--- src/rtl/ddr2_cmd_arbiter.sv ---
`default_nettype none
// ============================================================================
// ddr2_cmd_arbiter - host/scrubber arbiter for one DDR2 controller port (rev 1.0)
// ============================================================================
module ddr2_cmd_arbiter #(
  parameter int ADDR_WIDTH   = 25,
  parameter int RD_TAGS      = 8,
  parameter int STARVE_LIMIT = 16
) (
  input  logic                  clk,
  input  logic                  reset,
  input  logic                  host_req,
  input  logic                  scrub_req,
  input  logic [2:0]            host_cmd,
  input  logic [2:0]            scrub_cmd,
  input  logic [1:0]            host_sz,
  input  logic [1:0]            scrub_sz,
  input  logic [ADDR_WIDTH-1:0] host_addr,
  input  logic [ADDR_WIDTH-1:0] scrub_addr,
  output logic                  host_gnt,
  output logic                  scrub_gnt,
  input  logic                  host_wvalid,
  input  logic                  scrub_wvalid,
  input  logic [63:0]           host_wdata,
  input  logic [63:0]           scrub_wdata,
  output logic                  host_wrdy,
  output logic                  scrub_wrdy,
  output logic                  host_validout,
  output logic                  scrub_validout,
  input  logic                  host_fetching,
  input  logic                  scrub_fetching,
  output logic [63:0]           rd_data,
  output logic [ADDR_WIDTH-1:0] rd_addr,
  input  logic                  ctrl_ready,
  input  logic                  ctrl_notfull,
  output logic                  ctrl_cmd_put,
  output logic [2:0]            ctrl_cmd,
  output logic [1:0]            ctrl_sz,
  output logic [ADDR_WIDTH-1:0] ctrl_addr,
  output logic                  ctrl_data_put,
  output logic [63:0]           ctrl_data_in,
  input  logic                  ctrl_validout,
  input  logic [63:0]           ctrl_data_out,
  input  logic [ADDR_WIDTH-1:0] ctrl_raddr,
  output logic                  ctrl_fetching,
  output logic                  tag_err
);

  localparam int PW = $clog2(RD_TAGS);
  localparam int SW = $clog2(STARVE_LIMIT + 1);
  localparam int CW = 6;
  localparam logic [2:0] CMD_SCR = 3'b001;
  localparam logic [2:0] CMD_SCW = 3'b010;
  localparam logic [2:0] CMD_BLW = 3'b100;

  typedef enum logic [1:0] {ARB = 2'd0, BUBBLE = 2'd1, WDATA = 2'd2} state_t;

  state_t          state;
  logic [SW-1:0]   starve_cnt;
  logic            wowner;
  logic [CW-1:0]   wcount;
  logic            tag_owner [RD_TAGS];
  logic [CW-1:0]   tag_cnt   [RD_TAGS];
  logic [PW-1:0]   rptr, wptr;
  logic [PW:0]     occ;

  logic                  pick_scrub, c_write, grant, push, pop, rd_accept;
  logic                  fifo_full, fifo_empty, head_owner, own_wvalid;
  logic [2:0]            c_cmd;
  logic [1:0]            c_sz;
  logic [ADDR_WIDTH-1:0] c_addr;
  logic [CW-1:0]         c_words, head_cnt;

  // Scrubber wins only when forced by starvation or when the host is idle.
  assign pick_scrub = scrub_req && ((starve_cnt == SW'(STARVE_LIMIT)) || !host_req);
  assign c_cmd      = pick_scrub ? scrub_cmd  : host_cmd;
  assign c_sz       = pick_scrub ? scrub_sz   : host_sz;
  assign c_addr     = pick_scrub ? scrub_addr : host_addr;
  assign c_write    = (c_cmd == CMD_SCW) || (c_cmd == CMD_BLW);
  assign c_words    = ((c_cmd == CMD_SCR) || (c_cmd == CMD_SCW)) ? CW'(1)
                                                                 : CW'({c_sz, 3'b000}) + CW'(8);
  assign fifo_full  = (occ == (PW+1)'(RD_TAGS));
  assign fifo_empty = (occ == '0);
  assign grant      = (state == ARB) && (host_req || scrub_req) && ctrl_ready &&
                      ctrl_notfull && (!fifo_full || c_write);
  assign push       = grant && !c_write;

  assign own_wvalid    = wowner ? scrub_wvalid : host_wvalid;
  assign ctrl_data_put = (state == WDATA) && own_wvalid && ctrl_notfull;
  assign ctrl_data_in  = wowner ? scrub_wdata : host_wdata;
  assign host_wrdy     = (state == WDATA) && !wowner && ctrl_notfull;
  assign scrub_wrdy    = (state == WDATA) &&  wowner && ctrl_notfull;

  assign head_owner     = tag_owner[rptr];
  assign head_cnt       = tag_cnt[rptr];
  assign host_validout  = ctrl_validout && !fifo_empty && !head_owner;
  assign scrub_validout = ctrl_validout && !fifo_empty &&  head_owner;
  // Untagged return data is drained so the controller never wedges.
  assign ctrl_fetching  = (host_fetching && host_validout) ||
                          (scrub_fetching && scrub_validout) ||
                          (ctrl_validout && fifo_empty);
  assign rd_accept      = ctrl_fetching && !fifo_empty;
  assign pop            = rd_accept && (head_cnt == CW'(1));
  assign rd_data        = ctrl_data_out;
  assign rd_addr        = ctrl_raddr;

  always_ff @(posedge clk) begin
    if (push) begin
      tag_owner[wptr] <= pick_scrub;
      tag_cnt[wptr]   <= c_words;
    end
    if (rd_accept && !pop) tag_cnt[rptr] <= head_cnt - CW'(1);
  end

  always_ff @(posedge clk) begin
    if (reset) begin
      state        <= ARB;
      host_gnt     <= 1'b0;
      scrub_gnt    <= 1'b0;
      ctrl_cmd_put <= 1'b0;
      ctrl_cmd     <= '0;
      ctrl_sz      <= '0;
      ctrl_addr    <= '0;
      tag_err      <= 1'b0;
      starve_cnt   <= '0;
      wowner       <= 1'b0;
      wcount       <= '0;
      rptr         <= '0;
      wptr         <= '0;
      occ          <= '0;
    end else begin
      host_gnt     <= 1'b0;
      scrub_gnt    <= 1'b0;
      ctrl_cmd_put <= 1'b0;
      if (ctrl_validout && fifo_empty) tag_err <= 1'b1;

      if (!scrub_req || (grant && pick_scrub))
        starve_cnt <= '0;
      else if (grant && starve_cnt != SW'(STARVE_LIMIT))
        starve_cnt <= starve_cnt + SW'(1);

      case (state)
        ARB: begin
          if (grant) begin
            ctrl_cmd_put <= 1'b1;
            host_gnt     <= !pick_scrub;
            scrub_gnt    <= pick_scrub;
            ctrl_cmd     <= c_cmd;
            ctrl_sz      <= c_sz;
            ctrl_addr    <= c_addr;
            if (c_write) begin
              wcount <= c_words;
              wowner <= pick_scrub;
              state  <= WDATA;
            end else begin
              state  <= BUBBLE;
            end
          end
        end
        BUBBLE: state <= ARB;
        WDATA: begin
          if (ctrl_data_put) begin
            wcount <= wcount - CW'(1);
            if (wcount == CW'(1)) state <= ARB;
          end
        end
        default: state <= ARB;
      endcase

      if (push) wptr <= wptr + PW'(1);
      if (pop)  rptr <= rptr + PW'(1);
      case ({push, pop})
        2'b10:   occ <= occ + (PW+1)'(1);
        2'b01:   occ <= occ - (PW+1)'(1);
        default: occ <= occ;
      endcase
    end
  end

endmodule
`default_nettype wire
--- config.mk ---
export PLATFORM = ihp-sg13g2
export DESIGN_NAME = ddr2_cmd_arbiter
export DESIGN_NICKNAME = d
export VERILOG_FILES = /design/src/rtl/ddr2_cmd_arbiter.sv
export SDC_FILE = /design/constraint.sdc
export NUM_CORES = 1
export LEC_CHECK = 0
export ABC_CLOCK_PERIOD_IN_PS = 2000
export CORE_MARGIN = 35
export CORE_UTILIZATION = 50
export CTS_BUF_LIST = sg13g2_buf_8
export CTS_CLUSTER_SIZE = 6
export DETAILED_ROUTE_END_ITERATION = 8
export DONT_BUFFER_PORTS = 1
export PLACE_DENSITY_LB_ADDON = 0.1
export SYNTH_ARGS = -nofsm -noshare
export SYNTH_HDL_FRONTEND = slang
export SYNTH_SLANG_ARGS = --single-unit
export TNS_END_PERCENT = 5
--- constraint.sdc ---
create_clock -name clk -period 2 [get_ports clk]
set_clock_uncertainty 0.15 [all_clocks]
set_input_delay 0.1 -clock clk [delete_from_list [all_inputs] [get_ports clk]]
set_output_delay 0.1 -clock clk [all_outputs]
set_load 0.01 [all_outputs]
==> results of run 1 <==
worst max-delay path, cell delays in order (launching register included):
cell             delay, ps
sg13g2_dfrbpq_1        280
sg13g2_buf_1           180
sg13g2_mux4_1          170
sg13g2_mux2_1          190
sg13g2_or2_1           140
sg13g2_nor3_1          120
sg13g2_or3_1           180
sg13g2_nand2b_2        180
sg13g2_mux2_1          180
cells by family after synthesis:
family / count (synthesis) / share of synthesized area [%]
simple gates: 260 / 16.2
compound gates: 46 / 3.12
buf+inv: 172 / 9.21
xor+xnor: 21 / 2.17
other cells: 1 / 0.0517
mux: 205 / 28.5
flops: 117 / 40.8
state kept, by name, indices dropped and copies added (netlist names), named ones only:
register and cells:
tag_cnt 48, ctrl_addr 25, tag_owner 8, wcount 6
starve_cnt 5, occ 4, ctrl_cmd 3, rptr 3
wptr 3, ctrl_sz 2, state 2, ctrl_cmd_put 1
host_gnt 1, scrub_gnt 1, tag_err 1, wowner 1
placed cells by master, fill, tap and decap left out:
cell / count
sg13g2_nand2_1: 26
sg13g2_and2_1: 18
sg13g2_nand4_1: 6
sg13g2_xnor2_1: 13
sg13g2_or2_1: 3
sg13g2_or4_1: 3
sg13g2_inv_1: 27
sg13g2_xor2_1: 8
sg13g2_a21oi_1: 22
sg13g2_nor3_1: 39
sg13g2_o21ai_1: 17
sg13g2_nand2b_2: 2
sg13g2_and4_1: 1
sg13g2_a21o_1: 5
sg13g2_mux2_1: 191
sg13g2_buf_1: 71
sg13g2_nor4_1: 13
sg13g2_buf_2: 13
sg13g2_a22oi_1: 2
sg13g2_nand2b_1: 14
sg13g2_mux4_1: 14
sg13g2_tiehi: 117
sg13g2_dfrbpq_2: 1
sg13g2_dlygate4sd3_1: 68
sg13g2_nor3_2: 2
sg13g2_nor2_1: 92
sg13g2_dfrbpq_1: 116
sg13g2_buf_8: 52
sg13g2_or3_1: 4
sg13g2_nand2_2: 1
sg13g2_and3_1: 4
sg13g2_buf_4: 4
sg13g2_nand3b_1: 4
sg13g2_nor4_2: 2
sg13g2_nand3_1: 14
sg13g2_nor2b_1: 9
sg13g2_or2_2: 3
power breakdown:
part	internal (mW)	total [mW]	switching (mW)
clock network	1.80	2.63	0.829
logic	0.557	1.22	0.665
registers	3.38	3.47	0.0905
per-layer routing:
metal | GRT usage, % | share of wire [%] | vias to the layer above
Metal1 | - | - | 3085
Metal2 | 24.3 | 52 | 2996
Metal3 | 15.2 | 43 | 243
Metal4 | 1.21 | 4.7 | 15
Metal5 | 0.0602 | 0.23 | -
repair_timing:
action,4_1_cts,5_1_grt
hold endpoints to repair,61,0
setup buffers,0,2
endpoints found under the setup margin,0,54
hold buffers,68,0
gates resized for setup,0,10
layout make-up:
type / count / area [um2] / share of cell area, %
inverters: 16 / 87.1 / 0.518
clock buffers: 49 / 1160 / 6.88
clock inverters: 11 / 59.9 / 0.356
flip-flops and latches: 117 / 5730 / 34.1
tie cells: 117 / 849 / 5.05
multi-input cells: 532 / 7050 / 41.9
repair buffers: 159 / 1870 / 11.1
path summary, 6_finish.rpt:
kind,end,cells past startpoint
hold reg to reg,tag_owner[2]$_DFFE_PP_,2
setup / recovery,tag_cnt[4][1]$_SDFFCE_PN0P_,8
hold / removal,tag_cnt[3][3]$_DFFE_PP_,4
setup reg to reg,tag_cnt[4][1]$_SDFFCE_PN0P_,8
per-stage QoR:
step                hold slack (ps)  instances  setup TNS [ps]
floorplan                      73.6        938               0
global placement               39.3        861               0
detailed placement             42.5        861               0
CTS                            28.1        989               0
global route                   36.4       1001           -33.5
finish                         39.8       1001               0
==> results.txt, run 1 <==
----------------------------------------------------
[Power and ir drop]
  Peak supply drop ... between 0.006 and 0.007 V
  Static power due to leakage ... a little under 800 nW
  Power Total ... approximately 7.3 mW
  Power per unit of standard cell area ... about 440 nW/um2

[Run status]
  Failing checks ... max-fanout violations
  Result of the run ... finished with violations

[Die]
  Die outline width ... approximately 240 um
  Count of standard-cell rows ... 43
  Vertical die dimension ... 238 um
  Number of top-level pins ... ~480
  Tapcell count ... 0
  Starting Density ... 51.6%
  Core Region ... roughly 27000 um2
  Overall die area ... about 56000 um2

[GRT]
  GRT Overall Usage ... just under 10%
  Number of antenna violations at the first check in global routing ... 0
  Pin count of the biggest net entering global routing ... 53
  Residual overflow from global routing ... 0
  First-pass GRT wire length ... ~60 mm
  Via count of the first global-routing pass ... ~6500

[Clocking]
  Number of buffers on the longest clock path ... 3
  CTS tree ... done
  Clock Pin Slew Worst Setup and Hold Paths ... ~20 ps
  Total clock buffers created by CTS ... roughly 50
  Number of clock sinks ... 117
  Clk root buf ... sg13g2_buf_8
  Maximum level of the CTS H-tree ... 5
  Worst-Skew Late Latency ... around 300 ps

[Worst hold path]
  Worst min-delay path category ... primary input to register
  Worst min-delay path startpoint ... host_sz[0]

[Finish]
  Cell area after layout ... 16800 um2
  Signed area change from the synthesized netlist to the final layout ... 19.6%
  Post-layout utilization of the core ... 61.7%
  Number of inserted diodes ... 0
  Count of filler cells inserted in the layout ... 1327
  Net total in the final layout ... about 1300
  Share of post-route cells with drive strength above 1 ... 7.99%

[Critical path]
  CP Data Required Time ... slightly above 2000 ps
  Highest fanout seen on the critical path ... 7
  Startpoint type of the worst setup path ... register
  Critical path start-end classification ... register to register
  Register-to-register path setup slack ... slightly above 100 ps
  Arrival time at the worst endpoint ... approximately 1900 ps
  Sort of element at the end of the critical path ... register

[Synthesis]
  Most used standard cells in the synthesized netlist ... sg13g2_mux2_1, sg13g2_buf_1, sg13g2_dfrbpq_1
  Share of the synthesized area in the top cell type ... 40.8%
  Yosys synthesis warning count ... 1
  Biggest area contributors in the synthesized netlist ... sg13g2_dfrbpq_1, sg13g2_mux2_1, sg13g2_buf_1, sg13g2_nor2_1, sg13g2_mux4_1
  Netlist area before placement ... 14100 um2
  Count of different cell masters after synthesis ... 32
  Seq/Total Area, Yosys ... approximately two fifths
  Top flip-flop cell by instance count after synthesis ... sg13g2_dfrbpq_1
  Dominant cell type by area after synthesis ... sg13g2_dfrbpq_1
  Post-synthesis sequential element count ... 117
  Most common cell in the netlist ... sg13g2_mux2_1
  Syn Inst Count ... 822
  Average footprint of a synthesized cell ... 17.1 um2

[Place]
  Post-place instance area ... between 10000 and 15000 um2
  Pre-CTS worst setup slack ... just over 60 ps
  IO buf count ... 0
  HPWL after detailed placement ... ~37 mm
  GPL Wtd Cong ... between 0.6 and 0.7

[STA]
  Number of max-fanout violations in the final report ... 1
  Max transition margin ... between 80% and 90%
  Fin. Hold Viols ... 0
  Setup ws final ... roughly 100 ps
  Pins Over Slew Limit ... 0
  Transition time of the tightest slew-check pin ... slightly below 400 ps
  Fmax ... between 0.5 and 0.6 GHz
  Post-route minimum period ... 1900 ps
  Final Setup Violations ... 0
  Share of the cycle needed by the critical path after routing ... ~95%

[Detailed routing]
  Drt initial violations ... between 300 and 400
  First-pass iteration count of the detailed router ... 5
  Via density ... 6.33
  Average wire per cell in the routed design ... 44.7 um
  Routed WL ... around 45 mm
  Sum of Metal4 wire segment lengths after detailed routing ... approximately 2.1 mm
  Vias ... between 6000 and 7000
  Number of routed nets with antenna violations ... 0
  Routed wl Metal3 ... approximately 19 mm
  Drt drc ... 0
  Post-route Metal2 wirelength ... 23.5 mm

[Job]
  Max capacitance violation total ... 0

----------------------------------------------------
Power figures use the tool's default switching activity.
==> run 2, diff against run 1 <==
Settings changed: ABC_CLOCK_PERIOD_IN_PS 2000 to 2140.
Clock period 2 ns to 2.14 ns, I/O delays scaled along.
==> run 2 against run 1 <==
Effect of this change:
- the flow still finishes with violations (max-fanout violations)
- worst hold slack lost 7.2 ps
- critical path depth did not move
- global-route usage rose by 0.083 points
- flip-flop and latch count stayed put
- non-clock buffer count fell by 19
- clock-buffer cell count unchanged
- cell area decreased by 1.2%
- via count fell by 0.93%
- setup slack got worse by 12 ps
- first-iteration DRC count grew 22%
- largest power group unchanged
- highest routed layer unchanged
==> results.txt, run 2 (synthesized netlist as in run 1, its figures left out) <==
----------------------------------------------------
[Run status]
  Result of the run ... finished with violations
  Failing checks ... max-fanout violations

[Clocking]
  CTS tree ... done
  Total clock buffers created by CTS ... 49
  Number of buffers on the longest clock path ... 3
  Worst-Skew Late Latency ... roughly 300 ps
  Clock Pin Slew Worst Setup and Hold Paths ... about 20 ps
  Clk root buf ... sg13g2_buf_8
  Number of clock sinks ... between 100 and 150
  Maximum level of the CTS H-tree ... 5

[Finish]
  Max reg flops ... 48
  Net total in the final layout ... roughly 1300
  Cell area after layout ... roughly 17000 um2
  Signed area change from the synthesized netlist to the final layout ... 18.2%
  Commonest non-fill, non-tap cells in the layout ... sg13g2_mux2_1, sg13g2_tiehi, sg13g2_dfrbpq_1
  Register with the highest flop count ... tag_cnt
  Most frequent standard cell in the layout excluding fill and tap cells ... sg13g2_mux2_1
  Number of inserted diodes ... 0
  Post-layout utilization of the core ... between 60% and 70%
  Top flop regs ... tag_cnt x48, ctrl_addr x25, tag_owner x8
  Share of post-route cells with drive strength above 1 ... 7.03%

[Critical path]
  Top delay family on crit path ... multiplexers
  Crit path max-delay cell type ... sg13g2_mux4_1
  Startpoint type of the worst setup path ... register
  Sort of element at the end of the critical path ... register
  Most frequent CP cell ... sg13g2_mux2_1
  Buffer and inverter count on the worst path ... 1
  Biggest cell delay along the critical path ... roughly 270 ps
  Arrival time at the worst endpoint ... slightly above 2000 ps
  CP Data Required Time ... approximately 2200 ps
  Critical path start-end classification ... register to register
  Cell-by-cell trace of the critical path ... mux4_1, mux2_1, mux2_1, nor4_1, buf_2, nand3_1, and3_1, nor3_1
  Highest fanout seen on the critical path ... 7

[Place]
  Post-place instance area ... around 14000 um2
  GPL Wtd Cong ... just under 0.7
  Pre-CTS worst setup slack ... between 100 and 150 ps
  HPWL after detailed placement ... 37.0 mm
  IO buf count ... 0

[Die]
  Core Region ... around 27000 um2
  Overall die area ... ~56000 um2
  Count of standard-cell rows ... 43
  Vertical die dimension ... around 240 um
  Die outline width ... 238 um
  Starting Density ... approximately half
  Number of top-level pins ... 481
  Tapcell count ... 0

[Detailed routing]
  Sum of Metal4 wire segment lengths after detailed routing ... about 2 mm
  Post-route Metal2 wirelength ... between 20 and 25 mm
  Number of routed nets with antenna violations ... 0
  Via density ... 6.40
  Routed wl Metal3 ... around 19 mm
  Vias ... approximately 6300
  Routed WL ... 45.0 mm
  Average wire per cell in the routed design ... 45.8 um
  Drt initial violations ... ~400
  Drt drc ... 0
  First-pass iteration count of the detailed router ... 4

[STA]
  Number of max-fanout violations in the final report ... 1
  Final Setup Violations ... 0
  Transition time of the tightest slew-check pin ... roughly 410 ps
  Unrepaired setup endpoints after global routing ... no
  Fmax ... between 0.4 and 0.5 GHz
  Pins Over Slew Limit ... 0
  Total Negative Setup Slacks ... 0 ps
  Max transition margin ... 83.8%
  Fin. Hold Viols ... 0
  Setup ws final ... between 80 and 90 ps
  Post-route minimum period ... roughly 2100 ps
  Share of the cycle needed by the critical path after routing ... between 90 and 100%
  Worst hold slack ... around 33 ps

[GRT]
  Pin count of the biggest net entering global routing ... 53
  Number of antenna violations at the first check in global routing ... 0
  GRT Overall Usage ... approximately 10%
  Residual overflow from global routing ... 0
  First-pass GRT wire length ... just over 60 mm
  Via count of the first global-routing pass ... about 6400

[Power and ir drop]
  Sequential share of power ... between 40 and 50%
  Peak supply drop ... ~0.0042 V
  Power per unit of standard cell area ... between 400 and 500 nW/um2
  Switching portion of total power ... a little over a fifth
  Power share of the clock group ... between 30% and 40%
  Combinational fraction of design power ... approximately 16%
  Internal power ... around 5.3 mW
  Net load switching power ... about 1.5 mW
  Static power due to leakage ... around 780 nW

[Job]
  Max capacitance violation total ... 0

[Worst hold path]
  Worst min-delay path category ... primary input to register

----------------------------------------------------
## run 2: changes by cell type in the layout (fill, tap and decap cells not counted)
cell	delta
sg13g2_buf_1	-10
sg13g2_buf_4	-4
sg13g2_buf_2	-3
sg13g2_dlygate4sd3_1	-2
sg13g2_nand2b_1	+2
sg13g2_nand2b_2	-2
sg13g2_or2_1	+2
sg13g2_or2_2	-2
sg13g2_nor3_1	+1
sg13g2_nor3_2	-1
sg13g2_nor4_1	-1
sg13g2_nor4_2	+1
## run 2: layout make-up
type | instances | area (um2)
fillers | 1347 | 10600
multi-input cells | 532 | 7030
flip-flops and latches | 117 | 5730
repair buffers | 140 | 1680
clock buffers | 49 | 1160
tie cells | 117 | 849
inverters | 16 | 87.1
clock inverters | 11 | 59.9
## run 2: power by group through the flow
stage	clock network (mW)	registers (mW)	logic (mW)
5_1_grt	2.61	3.26	1.17
3_5_place_dp	0	3.27	0.971
2_1_floorplan	0	3.22	0.721
6_report	2.47	3.24	1.09
3_3_place_gp	0	3.27	0.969
4_1_cts	2.48	3.24	1.06
## run 2: timing repair
action	CTS	global route
hold endpoints to repair	61	0
setup endpoints to repair	0	26
hold buffers	66	0
setup buffers	0	0
resized for setup	0	7
## run 2: tightest hold or removal path, delay by kind of cell
kind | cells | cell delay, ps
compound gates | 1 | 80
simple gates | 4 | 270
## run 2: per-stage QoR
stage	std cells	power, mW
floorplan	938	3.94
global placement	846	4.23
detailed placement	846	4.24
CTS	972	6.79
global route	982	7.03
finish	982	6.79
## run 2: layer usage
metal | global-route usage (%) | vias up | share of wire, %
Metal5 | 0.0902 | - | 0.23
Metal3 | 15.0 | 238 | 43
Metal1 | - | 3044 | -
Metal2 | 24.8 | 2986 | 53
Metal4 | 1.27 | 12 | 4.4
## run 2: final timing paths
check             slack, ps                  endpoint  cells after the start                   start
hold reg to reg         140    tag_owner[4]$_DFFE_PP_                      2  tag_owner[4]$_DFFE_PP_
setup reg to reg         90       occ[2]$_SDFFE_PP0P_                      8                register
hold / removal           30  ctrl_cmd[0]$_SDFFE_PP0P_                      5               scrub_req
setup / recovery         90       occ[2]$_SDFFE_PP0P_                      8                register
==> run 3, diff against run 2 <==
Settings changed: ABC_AREA set to 1, CELL_PAD_IN_SITES_DETAIL_PLACEMENT set to 0, CELL_PAD_IN_SITES_GLOBAL_PLACEMENT set to 2, CORE_UTILIZATION 50 to 36.
==> run 3 against run 2 <==
Effect of this change:
- the flow still finishes with violations (max-fanout violations)
- non-clock buffer count rose by 29
- critical path type unchanged
- core utilization fell by 16 points
- combinational power rose by 11%
- synthesized cell count rose by 26%
- first-iteration DRC count fell by 28%
==> results.txt, run 3 <==
----------------------------------------------------
[Run status]
  Result of the run ... finished with violations
  Failing checks ... max-fanout violations

[Clocking]
  Number of clock sinks ... roughly 120
  Maximum level of the CTS H-tree ... 5
  CTS tree ... done
  Total clock buffers created by CTS ... 49
  Worst-Skew Late Latency ... around 300 ps
  Clock Pin Slew Worst Setup and Hold Paths ... around 20 ps
  Number of buffers on the longest clock path ... 3
  Clk root buf ... sg13g2_buf_8

[Power and ir drop]
  Power per unit of standard cell area ... just over 400 nW/um2
  Peak supply drop ... about 0.017 V
  Static power due to leakage ... between 1000 and 1500 nW

[Detailed routing]
  Vias ... slightly above 7000
  Number of routed nets with antenna violations ... 0
  Drt initial violations ... 286
  Routed WL ... between 40 and 50 mm
  Average wire per cell in the routed design ... 36.6 um
  Routed wl Metal3 ... around 23 mm
  Sum of Metal4 wire segment lengths after detailed routing ... ~1.1 mm
  Drt drc ... 0
  Post-route Metal2 wirelength ... 20.9 mm
  Via density ... around 5.7
  First-pass iteration count of the detailed router ... 4

[STA]
  Setup ws final ... between 100 and 150 ps
  Max transition margin ... between 80% and 90%
  Fin. Hold Viols ... 0
  Worst hold slack ... roughly 23 ps
  Pins Over Slew Limit ... 0
  Transition time of the tightest slew-check pin ... between 400 and 500 ps
  Unrepaired setup endpoints after global routing ... yes
  Fmax ... roughly 0.50 GHz
  Final Setup Violations ... 0
  Share of the cycle needed by the critical path after routing ... between 90 and 100%
  Post-route minimum period ... between 2000 and 2500 ps
  Number of max-fanout violations in the final report ... 1

[Worst hold path]
  WHS Path Cells ... 5
  Worst min-delay path category ... primary input to register

[Synthesis]
  Yosys synthesis warning count ... 1
  Dominant cell type by area after synthesis ... sg13g2_dfrbpq_1
  Seq/Total Area, Yosys ... 41.2%
  Biggest area contributors in the synthesized netlist ... sg13g2_dfrbpq_1, sg13g2_mux2_1, sg13g2_nand2_1, sg13g2_a21oi_1, sg13g2_buf_1
  Most common cell in the netlist ... sg13g2_nand2_1
  Share of the synthesized area in the top cell type ... 41.2%
  Post-synthesis sequential element count ... about 120
  Most used standard cells in the synthesized netlist ... sg13g2_nand2_1, sg13g2_buf_1, sg13g2_dfrbpq_1
  Netlist area before placement ... ~14000 um2
  Average footprint of a synthesized cell ... 13.4 um2
  Count of different cell masters after synthesis ... 32
  Syn Inst Count ... a little over 1000
  Top flip-flop cell by instance count after synthesis ... sg13g2_dfrbpq_1

[Finish]
  Max reg flops ... 48
  Share of post-route cells with drive strength above 1 ... 9.83%
  Most frequent standard cell in the layout excluding fill and tap cells ... sg13g2_nand2_1
  Signed area change from the synthesized netlist to the final layout ... 21.3%
  Register with the highest flop count ... tag_cnt
  Commonest non-fill, non-tap cells in the layout ... sg13g2_nand2_1, sg13g2_dfrbpq_1, sg13g2_tiehi
  Cell area after layout ... 16900 um2
  Net total in the final layout ... ~1500
  Top flop regs ... tag_cnt x48, ctrl_addr x25, tag_owner x8
  Number of inserted diodes ... 0

[GRT]
  First-pass GRT wire length ... 62.6 mm
  Pin count of the biggest net entering global routing ... 22
  GRT Overall Usage ... roughly 8.1%
  Residual overflow from global routing ... 0
  Number of antenna violations at the first check in global routing ... 0
  Via count of the first global-routing pass ... 7362

[Critical path]
  Sort of element at the end of the critical path ... register
  R2r worst-path depth ... 15
  Highest fanout seen on the critical path ... 8
  Arrival time at the worst endpoint ... 2030 ps
  Startpoint type of the worst setup path ... register
  Critical path start-end classification ... register to register
  CP Data Required Time ... approximately 2200 ps

[Die]
  Core Region ... between 30000 and 40000 um2
  Number of top-level pins ... about 480
  Vertical die dimension ... about 270 um
  Die outline width ... 266 um
  Overall die area ... 71000 um2
  Starting Density ... 36.7%
  Tapcell count ... 0
  Count of standard-cell rows ... 51

[Job]
  Max capacitance violation total ... 0

[Place]
  HPWL after detailed placement ... roughly 38 mm
  IO buf count ... 0
  Post-place instance area ... ~14000 um2
  Pre-CTS worst setup slack ... between 100 and 150 ps
  GPL Wtd Cong ... 0.735

----------------------------------------------------
==> run 3: changes by cell type after synthesis, sizes merged, moves of 15 or more <==
cell / before / now
a21oi: 22 / 105
and2: 18 / 3
buf: 156 / 140
inv: 16 / 95
mux2: 191 / 64
nand2: 27 / 160
nand3: 14 / 53
nor2b: 9 / 36
nor3: 41 / 26
o21ai: 17 / 91
==> run 3: power breakdown <==
part / internal (mW) / switching (mW) / total [mW]
Clock: 1.69 / 0.787 / 2.47
Sequential: 3.19 / 0.0996 / 3.29
Combinational: 0.470 / 0.744 / 1.21
Total: 5.35 / 1.63 / 6.98
==> run 3: metal layers <==
| metal | global-route usage [%] | vias up | share of wire (%) |
|---|---|---|---|
| Metal4 | 0.572 | 14 | 2.5 |
| Metal5 | 0.233 | - | 0.81 |
| Metal1 | - | 3676 | - |
| Metal2 | 16.9 | 3232 | 46 |
| Metal3 | 15.0 | 122 | 51 |
==> run 3: layout make-up <==
cell class                      instances  area, um2
Timing Repair Buffer                  169       1980
Clock inverter                         11       59.9
Clock buffer                           49       1160
Multi-Input combinational cell        683       6550
Tie cell                              117        849
Fill cell                            2327      21000
Sequential cell                       117       5730
Inverter                               95        539
==> run 3: kinds of logic after synthesis <==
family	synth area share, %
XOR/XNOR	0.627
flip-flops	41.2
other	0.0522
multiplexers	8.36
buffers and inverters	11.8
AO/OA/AOI/OAI	13.6
AND/OR/NAND/NOR	24.3
==> run 3: final timing paths <==
check                    startpoint                      end  slack, ps
min                    ctrl_notfull      wowner$_SDFFE_PP0P_         20
max                        register  tag_cnt[3][4]$_DFFE_PP_        140
min reg2reg  tag_owner[0]$_DFFE_PP_   tag_owner[0]$_DFFE_PP_        140
max reg2reg                register  tag_cnt[3][4]$_DFFE_PP_        140
==> run 3: critical path: stages (launching register included) <==
cell	delay (ps)
sg13g2_dfrbpq_1	220
sg13g2_buf_8	110
sg13g2_buf_8	80
sg13g2_buf_2	100
sg13g2_nand2_1	60
sg13g2_nand3_1	50
sg13g2_nand3_1	80
sg13g2_nand2_1	80
sg13g2_nand2_1	120
sg13g2_nor2_1	100
sg13g2_and2_1	140
sg13g2_xor2_1	240
sg13g2_buf_2	180
sg13g2_nor2_1	40
sg13g2_a21oi_1	80
sg13g2_o21ai_1	60
==> run 3: repair_timing <==
item                                   in CTS  in global routing
setup buffers                               0                  4
setup endpoints to repair                   0                 51
resized for setup                           0                 15
endpoints found under the hold margin      56                  1
hold buffers                               64                  1
==> run 3: metrics by stage <==
step	std cells	power, mW	setup TNS [ps]	utilization (%)
after floorplan	1152	4.07	0	-
after global placement	1108	4.46	0	38.2
after detailed placement	1108	4.44	0	38.2
after CTS	1232	7.04	0	44.2
after global routing	1241	7.32	-182	44.6
final	1241	6.98	0	44.6
